`config.mk`:
```
export PLATFORM = ihp-sg13g2
export DESIGN_NAME = freq_gate_counter_flat
export DESIGN_NICKNAME = d
export VERILOG_FILES = /design/src/rtl/freq_gate_counter_if.sv /design/src/rtl/freq_gate_counter.sv /design/src/flat_wrapper.sv
export SDC_FILE = /design/constraint.sdc
export NUM_CORES = 1
export LEC_CHECK = 0
export ABC_CLOCK_PERIOD_IN_PS = 3670
export BUFFER_PORTS_ARGS = -buffer_cell sg13g2_buf_2
export CELL_PAD_IN_SITES_DETAIL_PLACEMENT = 1
export CELL_PAD_IN_SITES_GLOBAL_PLACEMENT = 2
export CORE_UTILIZATION = 44
export DETAILED_ROUTE_END_ITERATION = 8
export PLACE_DENSITY = 0.95
export SYNTH_ARGS = -nofsm -noshare
export SYNTH_HDL_FRONTEND = slang
export SYNTH_SLANG_ARGS = --single-unit
```
`constraint.sdc`:
```
create_clock -name sysClk -period 3.67 [get_ports sysClk]
set_clock_uncertainty 0.15 [all_clocks]
set_input_delay 0.367 -clock sysClk [delete_from_list [all_inputs] [get_ports sysClk]]
set_output_delay 0.367 -clock sysClk [all_outputs]
set_load 0.01 [all_outputs]
```
`src/rtl/freq_gate_counter_if.sv`:
```
// Result and control bundle between the frequency gate counter and its neighbours.
// The master side is the counter; the slave side is the settle generator plus the display/UART consumer.
interface freq_gate_counter_if #(
  parameter int CNT_W = 32
);
  logic             settled;
  logic             sigIn;
  logic             resultAck;
  logic [CNT_W-1:0] resultCount;
  logic             resultValid;
  logic             overflow;
  logic             busy;

  modport master (
    input  settled, sigIn, resultAck,
    output resultCount, resultValid, overflow, busy
  );

  modport slave (
    output settled, sigIn, resultAck,
    input  resultCount, resultValid, overflow, busy
  );
endinterface

```
`src/rtl/freq_gate_counter.sv`:
```
// Opens one GATE_CYCLES window after settled rises, counts sigIn rising edges, and holds the result until acked.
// Define FREQ_GATE_CONTINUOUS_EN to re-arm on ack while settled stays high instead of needing a settled toggle.
module freq_gate_counter #(
  parameter int GATE_CYCLES = 50000000,
  parameter int CNT_W       = 32,
  parameter int GATE_W      = 26
) (
  input  logic                 sysClk,
  input  logic                 sysRst,
  freq_gate_counter_if.master  bus
);

  typedef enum logic [1:0] {IDLE, GATE, DONE, REARM} state_t;

  localparam logic [GATE_W-1:0] TIMER_LAST = GATE_W'(GATE_CYCLES - 1);

  state_t            state_q;
  logic              s1_q, s2_q, s3_q;
  logic [GATE_W-1:0] timer_q;
  logic [CNT_W-1:0]  cnt_q, cnt_d;
  logic              sat_q, sat_d;
  logic [CNT_W-1:0]  result_q;
  logic              ovf_q;
  logic              valid_q;
  logic              busy_q;
  logic              edge_w;
  logic              last_w;

  assign edge_w = s2_q & ~s3_q;
  assign last_w = (timer_q == TIMER_LAST);

  // Saturating edge count; an edge arriving at all-ones only raises the flag.
  always_comb begin
    cnt_d = cnt_q;
    sat_d = sat_q;
    if (edge_w) begin
      if (&cnt_q) sat_d = 1'b1;
      else        cnt_d = cnt_q + CNT_W'(1);
    end
  end

  always_ff @(posedge sysClk or posedge sysRst) begin
    if (sysRst) begin
      state_q  <= IDLE;
      s1_q     <= 1'b0;
      s2_q     <= 1'b0;
      s3_q     <= 1'b0;
      timer_q  <= '0;
      cnt_q    <= '0;
      sat_q    <= 1'b0;
      result_q <= '0;
      ovf_q    <= 1'b0;
      valid_q  <= 1'b0;
      busy_q   <= 1'b0;
    end else begin
      s1_q <= bus.sigIn;
      s2_q <= s1_q;
      s3_q <= s2_q;

      if (bus.resultAck && valid_q) valid_q <= 1'b0;

      unique case (state_q)
        IDLE: begin
          if (bus.settled && !valid_q) begin
            timer_q <= '0;
            cnt_q   <= '0;
            sat_q   <= 1'b0;
            busy_q  <= 1'b1;
            state_q <= GATE;
          end
        end
        GATE: begin
          if (!bus.settled) begin
            busy_q  <= 1'b0;
            state_q <= IDLE;
          end else begin
            cnt_q <= cnt_d;
            sat_q <= sat_d;
            if (last_w) begin
              busy_q  <= 1'b0;
              state_q <= DONE;
            end else begin
              timer_q <= timer_q + GATE_W'(1);
            end
          end
        end
        DONE: begin
          // Placed after the ack clear so a coincident ack cannot drop the new result.
          result_q <= cnt_q;
          ovf_q    <= sat_q;
          valid_q  <= 1'b1;
`ifdef FREQ_GATE_CONTINUOUS_EN
          state_q  <= IDLE;
`else
          state_q  <= REARM;
`endif
        end
        REARM: begin
          if (!bus.settled) state_q <= IDLE;
        end
        default: state_q <= IDLE;
      endcase
    end
  end

  assign bus.resultCount = result_q;
  assign bus.resultValid = valid_q;
  assign bus.overflow    = ovf_q;
  assign bus.busy        = busy_q;

endmodule
```
`src/flat_wrapper.sv`:
```
// flat-port wrapper written by rule: the top's interface ports become plain ports
module freq_gate_counter_flat 
#(
  parameter int GATE_CYCLES = 50000000,
  parameter int CNT_W       = 32,
  parameter int GATE_W      = 26
)
  (sysClk, sysRst, bus_settled, bus_sigIn, bus_resultAck, bus_resultCount, bus_resultValid, bus_overflow, bus_busy);
  freq_gate_counter_if #(.CNT_W(CNT_W)) bus_i ();
  input  logic sysClk;
  input  logic sysRst;
  input wire logic [$bits(bus_i.settled)-1:0] bus_settled;
  input wire logic [$bits(bus_i.sigIn)-1:0] bus_sigIn;
  input wire logic [$bits(bus_i.resultAck)-1:0] bus_resultAck;
  output wire logic [$bits(bus_i.resultCount)-1:0] bus_resultCount;
  output wire logic [$bits(bus_i.resultValid)-1:0] bus_resultValid;
  output wire logic [$bits(bus_i.overflow)-1:0] bus_overflow;
  output wire logic [$bits(bus_i.busy)-1:0] bus_busy;
  assign bus_i.settled = bus_settled;
  assign bus_i.sigIn = bus_sigIn;
  assign bus_i.resultAck = bus_resultAck;
  assign bus_resultCount = bus_i.resultCount;
  assign bus_resultValid = bus_i.resultValid;
  assign bus_overflow = bus_i.overflow;
  assign bus_busy = bus_i.busy;
  freq_gate_counter #(.GATE_CYCLES(GATE_CYCLES), .CNT_W(CNT_W), .GATE_W(GATE_W)) u_core (.sysClk(sysClk), .sysRst(sysRst), .bus(bus_i));
endmodule
```
==> impl_metrics.tcl, run 1 <==
set metrics [dict create \
    design.die.area_mm2 0.0328 \
    avgSynthCellArea_um2 16.7 \
    r2r-start "u_core.cnt_q[9]$_DFFE_PP0P_" \
    critPathRequiredTime_ns 3.68 \
    pin_count 40 \
    arrival_ns 2.18 \
    diodes 0 \
    cts_buffers 17 \
    cts_buffer_depth 2 \
    die-height_um 181 \
    synth_top_area_cell "dfrbpq_1" \
    pre_cts_ws_ns 1.58 \
    rsz0062_at_grt "no" \
    final_cell_mix "dfrbpq_1 (99), o21ai_1 (57), nand2_1 (55)" \
    slew_violations 0 \
    fin_crit_sh_pct 59.3 \
    cts_resized 0 \
    critPathLaunch "u_core.cnt_q[9]$_DFFE_PP0P_" \
    antenna_found_initial 0 \
    drt_iter0_markers 297 \
    r2r.worst_path.cells 6 \
    place_congestion 0.499 \
    hpwl_um 13900 \
    grt_overflow 0 \
    syn_to_final_growth_pct 11.3 \
    p_leak_nw 652 \
    synth_top_area_share_pct 51.6 \
    ant_nets 0 \
    htreeDepth 4 \
    synth_cell_types 32 \
    placementRows 38 \
    worstSetupPathType "register to register" \
    finalWirelength_um 18900 \
    cts.sinks 99 \
    setup_viol 0 \
    finalNetCount 624 \
    num_tap_cells 0 \
    drtPass1Iterations 4 \
    ir_worst_vdd_v 0.00334 \
    hold_start "u_core.s1_q$_DFF_PP0_" \
    first_global_vias 4634 \
    final_common_cell "dfrbpq_1" \
    cts-root-buf "buf_8" \
    grt_max_degree 17 \
    status "finished, violations left" \
    fin_ws_ns 1.49 \
    final.setup.tns_ns 0 \
    ys_ff_latch 99 \
    syn-cell-area_mm2 0.00939 \
    layout-drive-gt1-share_pct 9.68 \
    wl_per_cell_um 29.9 \
    worst_setup_path_end_kind "register" \
    floorplan.initialDensity_pct 45.0 \
    fmax_ghz 0.460 \
    synth.top_cells.by_area "dfrbpq_1 (52%), o21ai_1 (5.5%), nand2_1 (4.2%)" \
    yosysWarningCount 1 \
    insertion_delay_ns 0.30 \
    cts_setup_buffers 0 \
    crit_fanout 8 \
    worstMarginPinSlew_ns 0.443 \
    vias_per_cell 6.98 \
    fanout_violations 1 \
    cts.clk_slew.worst_paths_ns 0.03 \
    core_area_mm2 0.0209 \
    finalHoldViolations 0 \
    hold_class "register to register" \
    max_cap_violations 0 \
    port_buffers 39 \
    grt_pass1_wl_um 30700 \
    hold_depth 0 \
    p_per_area_mw_per_mm2 309 \
    yosysSeqAreaShare_pct 51.6 \
    syn_inst 564 \
    via_count 4395 \
    ctsHoldBuffers 1 \
    period_needed_ns 2.18 \
    track_usage_pct 7.89 \
    violations "fanout limit" \
    critPathLaunchType "register" \
    synth_ff_type "dfrbpq_1" \
    fp.dieW_um 181 \
    drc 0 \
    syn-num-nets 569 \
    cts_tree "done" \
    slew_headroom_pct 82.3 \
]
## cells by family (layout without fill, tap and decap cells)
logic type	Yosys count	in the layout	share of synthesized area [%]
buf+inv	82	148	6.76
compound gates	103	103	10.6
mux	21	21	4.06
simple gates	250	250	25.5
xor+xnor	9	9	1.39
flops	99	99	51.6
## power by group
part           switching (W)  internal [W]
logic               0.000234      0.000154
clock network       0.000340      0.000663
registers           0.000123       0.00171
total               0.000696       0.00253
## registers in the layout (all words and copies together), names as in the netlist
register                flops
u_core.bus.busy             1
u_core.bus.overflow         1
u_core.bus.resultCount     32
u_core.bus.resultValid      1
u_core.cnt_q               32
u_core.s1_q                 1
u_core.s2_q                 1
u_core.s3_q                 1
u_core.sat_q                1
u_core.state_q              2
u_core.timer_q             26
## critical path, cell delays in order, from the launching register on
cell and delay [ns]:
dfrbpq_1 0.23, nand4_1 0.39, or4_1 0.39, nor4_2 0.38
buf_1 0.26, or3_1 0.14, a22oi_1 0.09
## stage by stage
| step | util [%] | hold slack (ns) | total power, W | instances | area (µm²) |
|---|---|---|---|---|---|
| finish | 50.0 | 0.0458 | 0.00323 | 630 | 10500 |
| global route | 50.0 | 0.0335 | 0.00335 | 630 | 10500 |
| CTS | 50.0 | 0.0397 | 0.00324 | 630 | 10500 |
| detailed placement | 46.0 | 0.0435 | 0.00223 | 599 | 9620 |
| global placement | 46.0 | 0.0362 | 0.00221 | 599 | 9620 |
| floorplan | - | 0.0336 | 0.00208 | 564 | 9390 |
## cell type report
| class | instances | area [µm²] |
|---|---|---|
| inverter | 35 | 191 |
| multi-input combinational | 383 | 3910 |
| clock inverter | 13 | 70.8 |
| sequential | 99 | 4850 |
| timing repair buffer | 83 | 682 |
| clock buffer | 17 | 749 |
| fill | 1377 | 10400 |
## cells in the mapped netlist, types with 7 or more instances
master    instances
buf_4             7
and2_1           12
a21oi_1          23
a21o_1           11
nor4_1           13
inv_1            35
or3_1            13
nor2_1           30
nand3_1          32
buf_2            11
or4_1            13
dfrbpq_1         99
xnor2_1           7
nand2_1          55
buf_1            27
nand4_1          22
o21ai_1          57
nor2b_1           7
nor3_1           22
a22oi_1          11
nand2b_1          7
mux2_1           21
## worst paths after layout
| check | to | slack, ns |
|---|---|---|
| setup / recovery | u_core.cnt_q[7]$_DFFE_PP0P_ | 1.49 |
| hold / removal | u_core.s2_q$_DFF_PP0_ | 0.05 |
| setup reg to reg | u_core.cnt_q[7]$_DFFE_PP0P_ | 1.49 |
| hold reg to reg | u_core.s2_q$_DFF_PP0_ | 0.05 |
| max in group asynchronous | u_core.timer_q[8]$_DFFE_PP0P_ | 2.19 |
| min in group asynchronous | u_core.bus.resultCount[9]$_DFFE_PP0P_ | 0.20 |
## routing by layer
metal	wire, µm	part of all wire (%)	track usage (%)
Metal2	10200	54	20.4
Metal3	8240	44	12.1
Metal4	449	2.4	0
Metal5	12	0.064	0
(Power assumes the default switching activity.)
==> run 2: changes to the inputs <==
ABC_AREA = 1   (was not set)
ABC_CLOCK_PERIOD_IN_PS = 2100   (was 3670)
CORE_UTILIZATION = 40   (was 44)
PLACE_DENSITY = 0.91   (was 0.95)
clock period = 2.1 ns   (was 3.67 ns; I/O delays follow)
==> run 2 against run 1 <==
The flow finishes with violations (fanout limit, setup timing). Combinational power grew to 2.6 times the previous value. Utilization rose by 4.2 points. First-iteration DRC count is 10% higher. Via count rose by 9.1%. Synthesized cell count down 3.2%. Critical path type unchanged. Clock power increased by 77%. Final area is 14% higher. Hold slack got worse by 0.016 ns. Clock-buffer cell count unchanged.
==> impl_metrics.tcl, run 2 <==
set metrics [dict create \
    fin_util_pct 54.3 \
    synth-compound-area-share_pct 8.84 \
    drc 0 \
    yosysMostFrequentCell "dfrbpq_1" \
    track_usage_pct 9.16 \
    antenna_found_initial 0 \
    syn-cell-area_mm2 0.00891 \
    slew_violations 0 \
    cts.sinks 99 \
    power.internal_w 0.00422 \
    cts_buffers 17 \
    drt_iter0_markers 327 \
    placementRows 39 \
    synth_ff_type "dfrbpq_1" \
    path_cells "nand3_1 > buf_2 > nor3_2 > nand4_1 > buf_2 > nor3_2 > nand4_1 > nor3_2 > nand4_1 > nor3_2 > nand4_1 > nor3_2 > nand4_1 > nor3_2 > nand4_1 > nand2_2 > buf_8 > buf_16 > nand2_2 > nand2_2" \
    worstSetupPathType "register to register" \
    synthXorXnorAreaFrac_pct 2.77 \
    period_needed_ns 3.07 \
    cts-root-buf "buf_8" \
    num_tap_cells 0 \
    muxShareOfSynthArea_pct 1.43 \
    fillCellCount 1494 \
    syn_to_final_growth_pct 33.6 \
    fin_ws_ns -0.968 \
    diodes 0 \
    multi_input_area_mm2 0.00355 \
    violations "fanout limit, setup timing" \
    finalHoldViolations 0 \
    design.die.area_mm2 0.0339 \
    grt_overflow 0 \
    final.setup.tns_ns -32.67 \
    hold_ws_ns 0.0295 \
    wl_per_cell_um 28.4 \
    syn-num-nets 551 \
    crit_slowest_cell "dfrbpq_2" \
    critPathLaunchType "register" \
    p_leak_nw 615 \
    layout-drive-gt1-share_pct 25.8 \
    crit_fanout 8 \
    critPathTopFamily "simple AND/OR/NAND/NOR gates" \
    clkPwrFrac_pct 31.9 \
    core_area_mm2 0.0219 \
    floorplan.initialDensity_pct 40.6 \
    ys_ff_latch 99 \
    slew_headroom_pct 87.6 \
    via_count 4796 \
    worstMarginPinSlew_ns 0.311 \
    fp.dieW_um 184 \
    pwr-share-comb_pct 18.4 \
    fmax_ghz 0.326 \
    final_common_cell "buf_1" \
    ir_worst_vdd_v 0.00585 \
    grt_pass1_wl_um 35400 \
    insertion_delay_ns 0.30 \
    drtPass1Iterations 5 \
    cts_buffer_depth 2 \
    fin_crit_sh_pct 146 \
    final_cell_mix "buf_1 (176), dfrbpq_1 (94), inv_1 (73)" \
    seq_area_mm2 0.00486 \
    htreeDepth 4 \
    path_buf_inv 4 \
    p_per_area_mw_per_mm2 464 \
    first_global_vias 5085 \
    ant_nets 0 \
    fanout_violations 1 \
    rrSetupSlack_ns -0.97 \
    vias_per_cell 6.00 \
    r2r-start "u_core.cnt_q[2]$_DFFE_PP0P_" \
    critPathLaunch "u_core.cnt_q[2]$_DFFE_PP0P_" \
    finalNetCount 793 \
    slowest_delay_ns 0.20 \
    final_cell_area_mm2 0.0119 \
    yosysSeqAreaShare_pct 54.4 \
    r2r.worst_path.cells 20 \
    synth_comb_area_leader "simple AND/OR/NAND/NOR gates" \
    pin_count 40 \
    yosysWarningCount 1 \
    setup_viol 41 \
    die-height_um 184 \
    finalWirelength_um 22700 \
    net-switching-power_w 0.00131 \
    place_congestion 0.463 \
    cts_tree "done" \
    seq_power_share_pct 49.6 \
    rsz0062_at_grt "yes" \
    max_cap_violations 0 \
    status "finished, violations left" \
    synth_top_area_share_pct 54.4 \
    sw_frac_of_total_pct 23.7 \
    hold_class "primary input to async pin" \
    placed_cell_area_mm2 0.00998 \
    port_buffers 39 \
    synth_top_area_cell "dfrbpq_1" \
    synth_common_cells "dfrbpq_1 (99), inv_1 (74), o21ai_1 (63), nand2_2 (61), nand2_1 (60)" \
    synth-simple-area-share_pct 25.0 \
    critPathRequiredTime_ns 2.13 \
    worst_setup_path_end_kind "register" \
    cts.clk_slew.worst_paths_ns 0.03 \
    avgSynthCellArea_um2 16.3 \
    synth_cell_types 26 \
    synth.top_cells.by_area "dfrbpq_1 (54%), nand2_2 (7.5%), o21ai_1 (6.4%)" \
    grt_max_degree 17 \
    hpwl_um 13400 \
    arrival_ns 3.10 \
    reg2reg_to "u_core.cnt_q[2]$_DFFE_PP0P_" \
    syn_inst 546 \
    totalPowerFinal_w 0.00553 \
]
==> run 2: repair_timing <==
action | CTS | global route
gates resized for setup | 27 | 42
hold buffers | 3 | 0
hold endpoints to repair | 3 | 0
setup buffers | 129 | 28
pin swaps | 19 | 28
endpoints found under the setup margin | 40 | 48
==> run 2: metal layers <==
metal | GRT usage (%) | vias up | wire length [µm]
Metal4 | 0.636 | 0 | 1540
Metal2 | 25.8 | 2237 | 13100
Metal1 | - | 2383 | -
Metal3 | 11.8 | 176 | 8120
Metal5 | 0 | - | 0
==> run 2: through the flow <==
| stage | setup WS (ns) | cells |
|---|---|---|
| floorplan | -0.990 | 546 |
| global placement | -0.445 | 674 |
| detailed placement | -0.679 | 674 |
| CTS | -0.560 | 830 |
| global route | -1.16 | 799 |
| finish | -0.968 | 799 |
==> run 2: layout make-up <==
cell class                      count  share of cell area, %
Sequential cell                    99                   40.8
Multi-Input combinational cell    347                   29.8
Timing Repair Buffer              249                   18.9
Clock buffer                       17                   6.29
Inverter                           74                   3.60
Clock inverter                     13                  0.594
==> run 2: power by group through the flow <==
stage	clock network (W)	registers (W)	logic [W]
after global placement	0	0.00275	0.000780
after detailed placement	0	0.00276	0.000806
after CTS	0.00178	0.00274	0.000844
after global routing	0.00187	0.00275	0.00111
final	0.00177	0.00274	0.00102
after floorplan	0	0.00277	0.000519
==> run 2: worst max-delay path by stage <==
stage	end	cells past startpoint
after floorplan	u_core.cnt_q[25]$_DFFE_PP0P_	18
after global placement	u_core.cnt_q[30]$_DFFE_PP0P_	17
after detailed placement	u_core.cnt_q[26]$_DFFE_PP0P_	17
after CTS	u_core.cnt_q[6]$_DFFE_PP0P_	18
after global routing	u_core.cnt_q[2]$_DFFE_PP0P_	20
final	u_core.cnt_q[2]$_DFFE_PP0P_	20
==> run 2: worst register-to-register path, delay by kind of cell, from the launching register on <==
family,cells,stage delay [ns]
DFF,1,0.20
buffers and inverters,4,0.45
and+or+nand+nor,16,2.13
==> run 2: cells by family after synthesis <==
family	Yosys count
AOI/OAI and AO/OA	86
and+or+nand+nor	237
muxes	7
DFF	99
xor gates and xnor gates	17
buffers and inverters	100
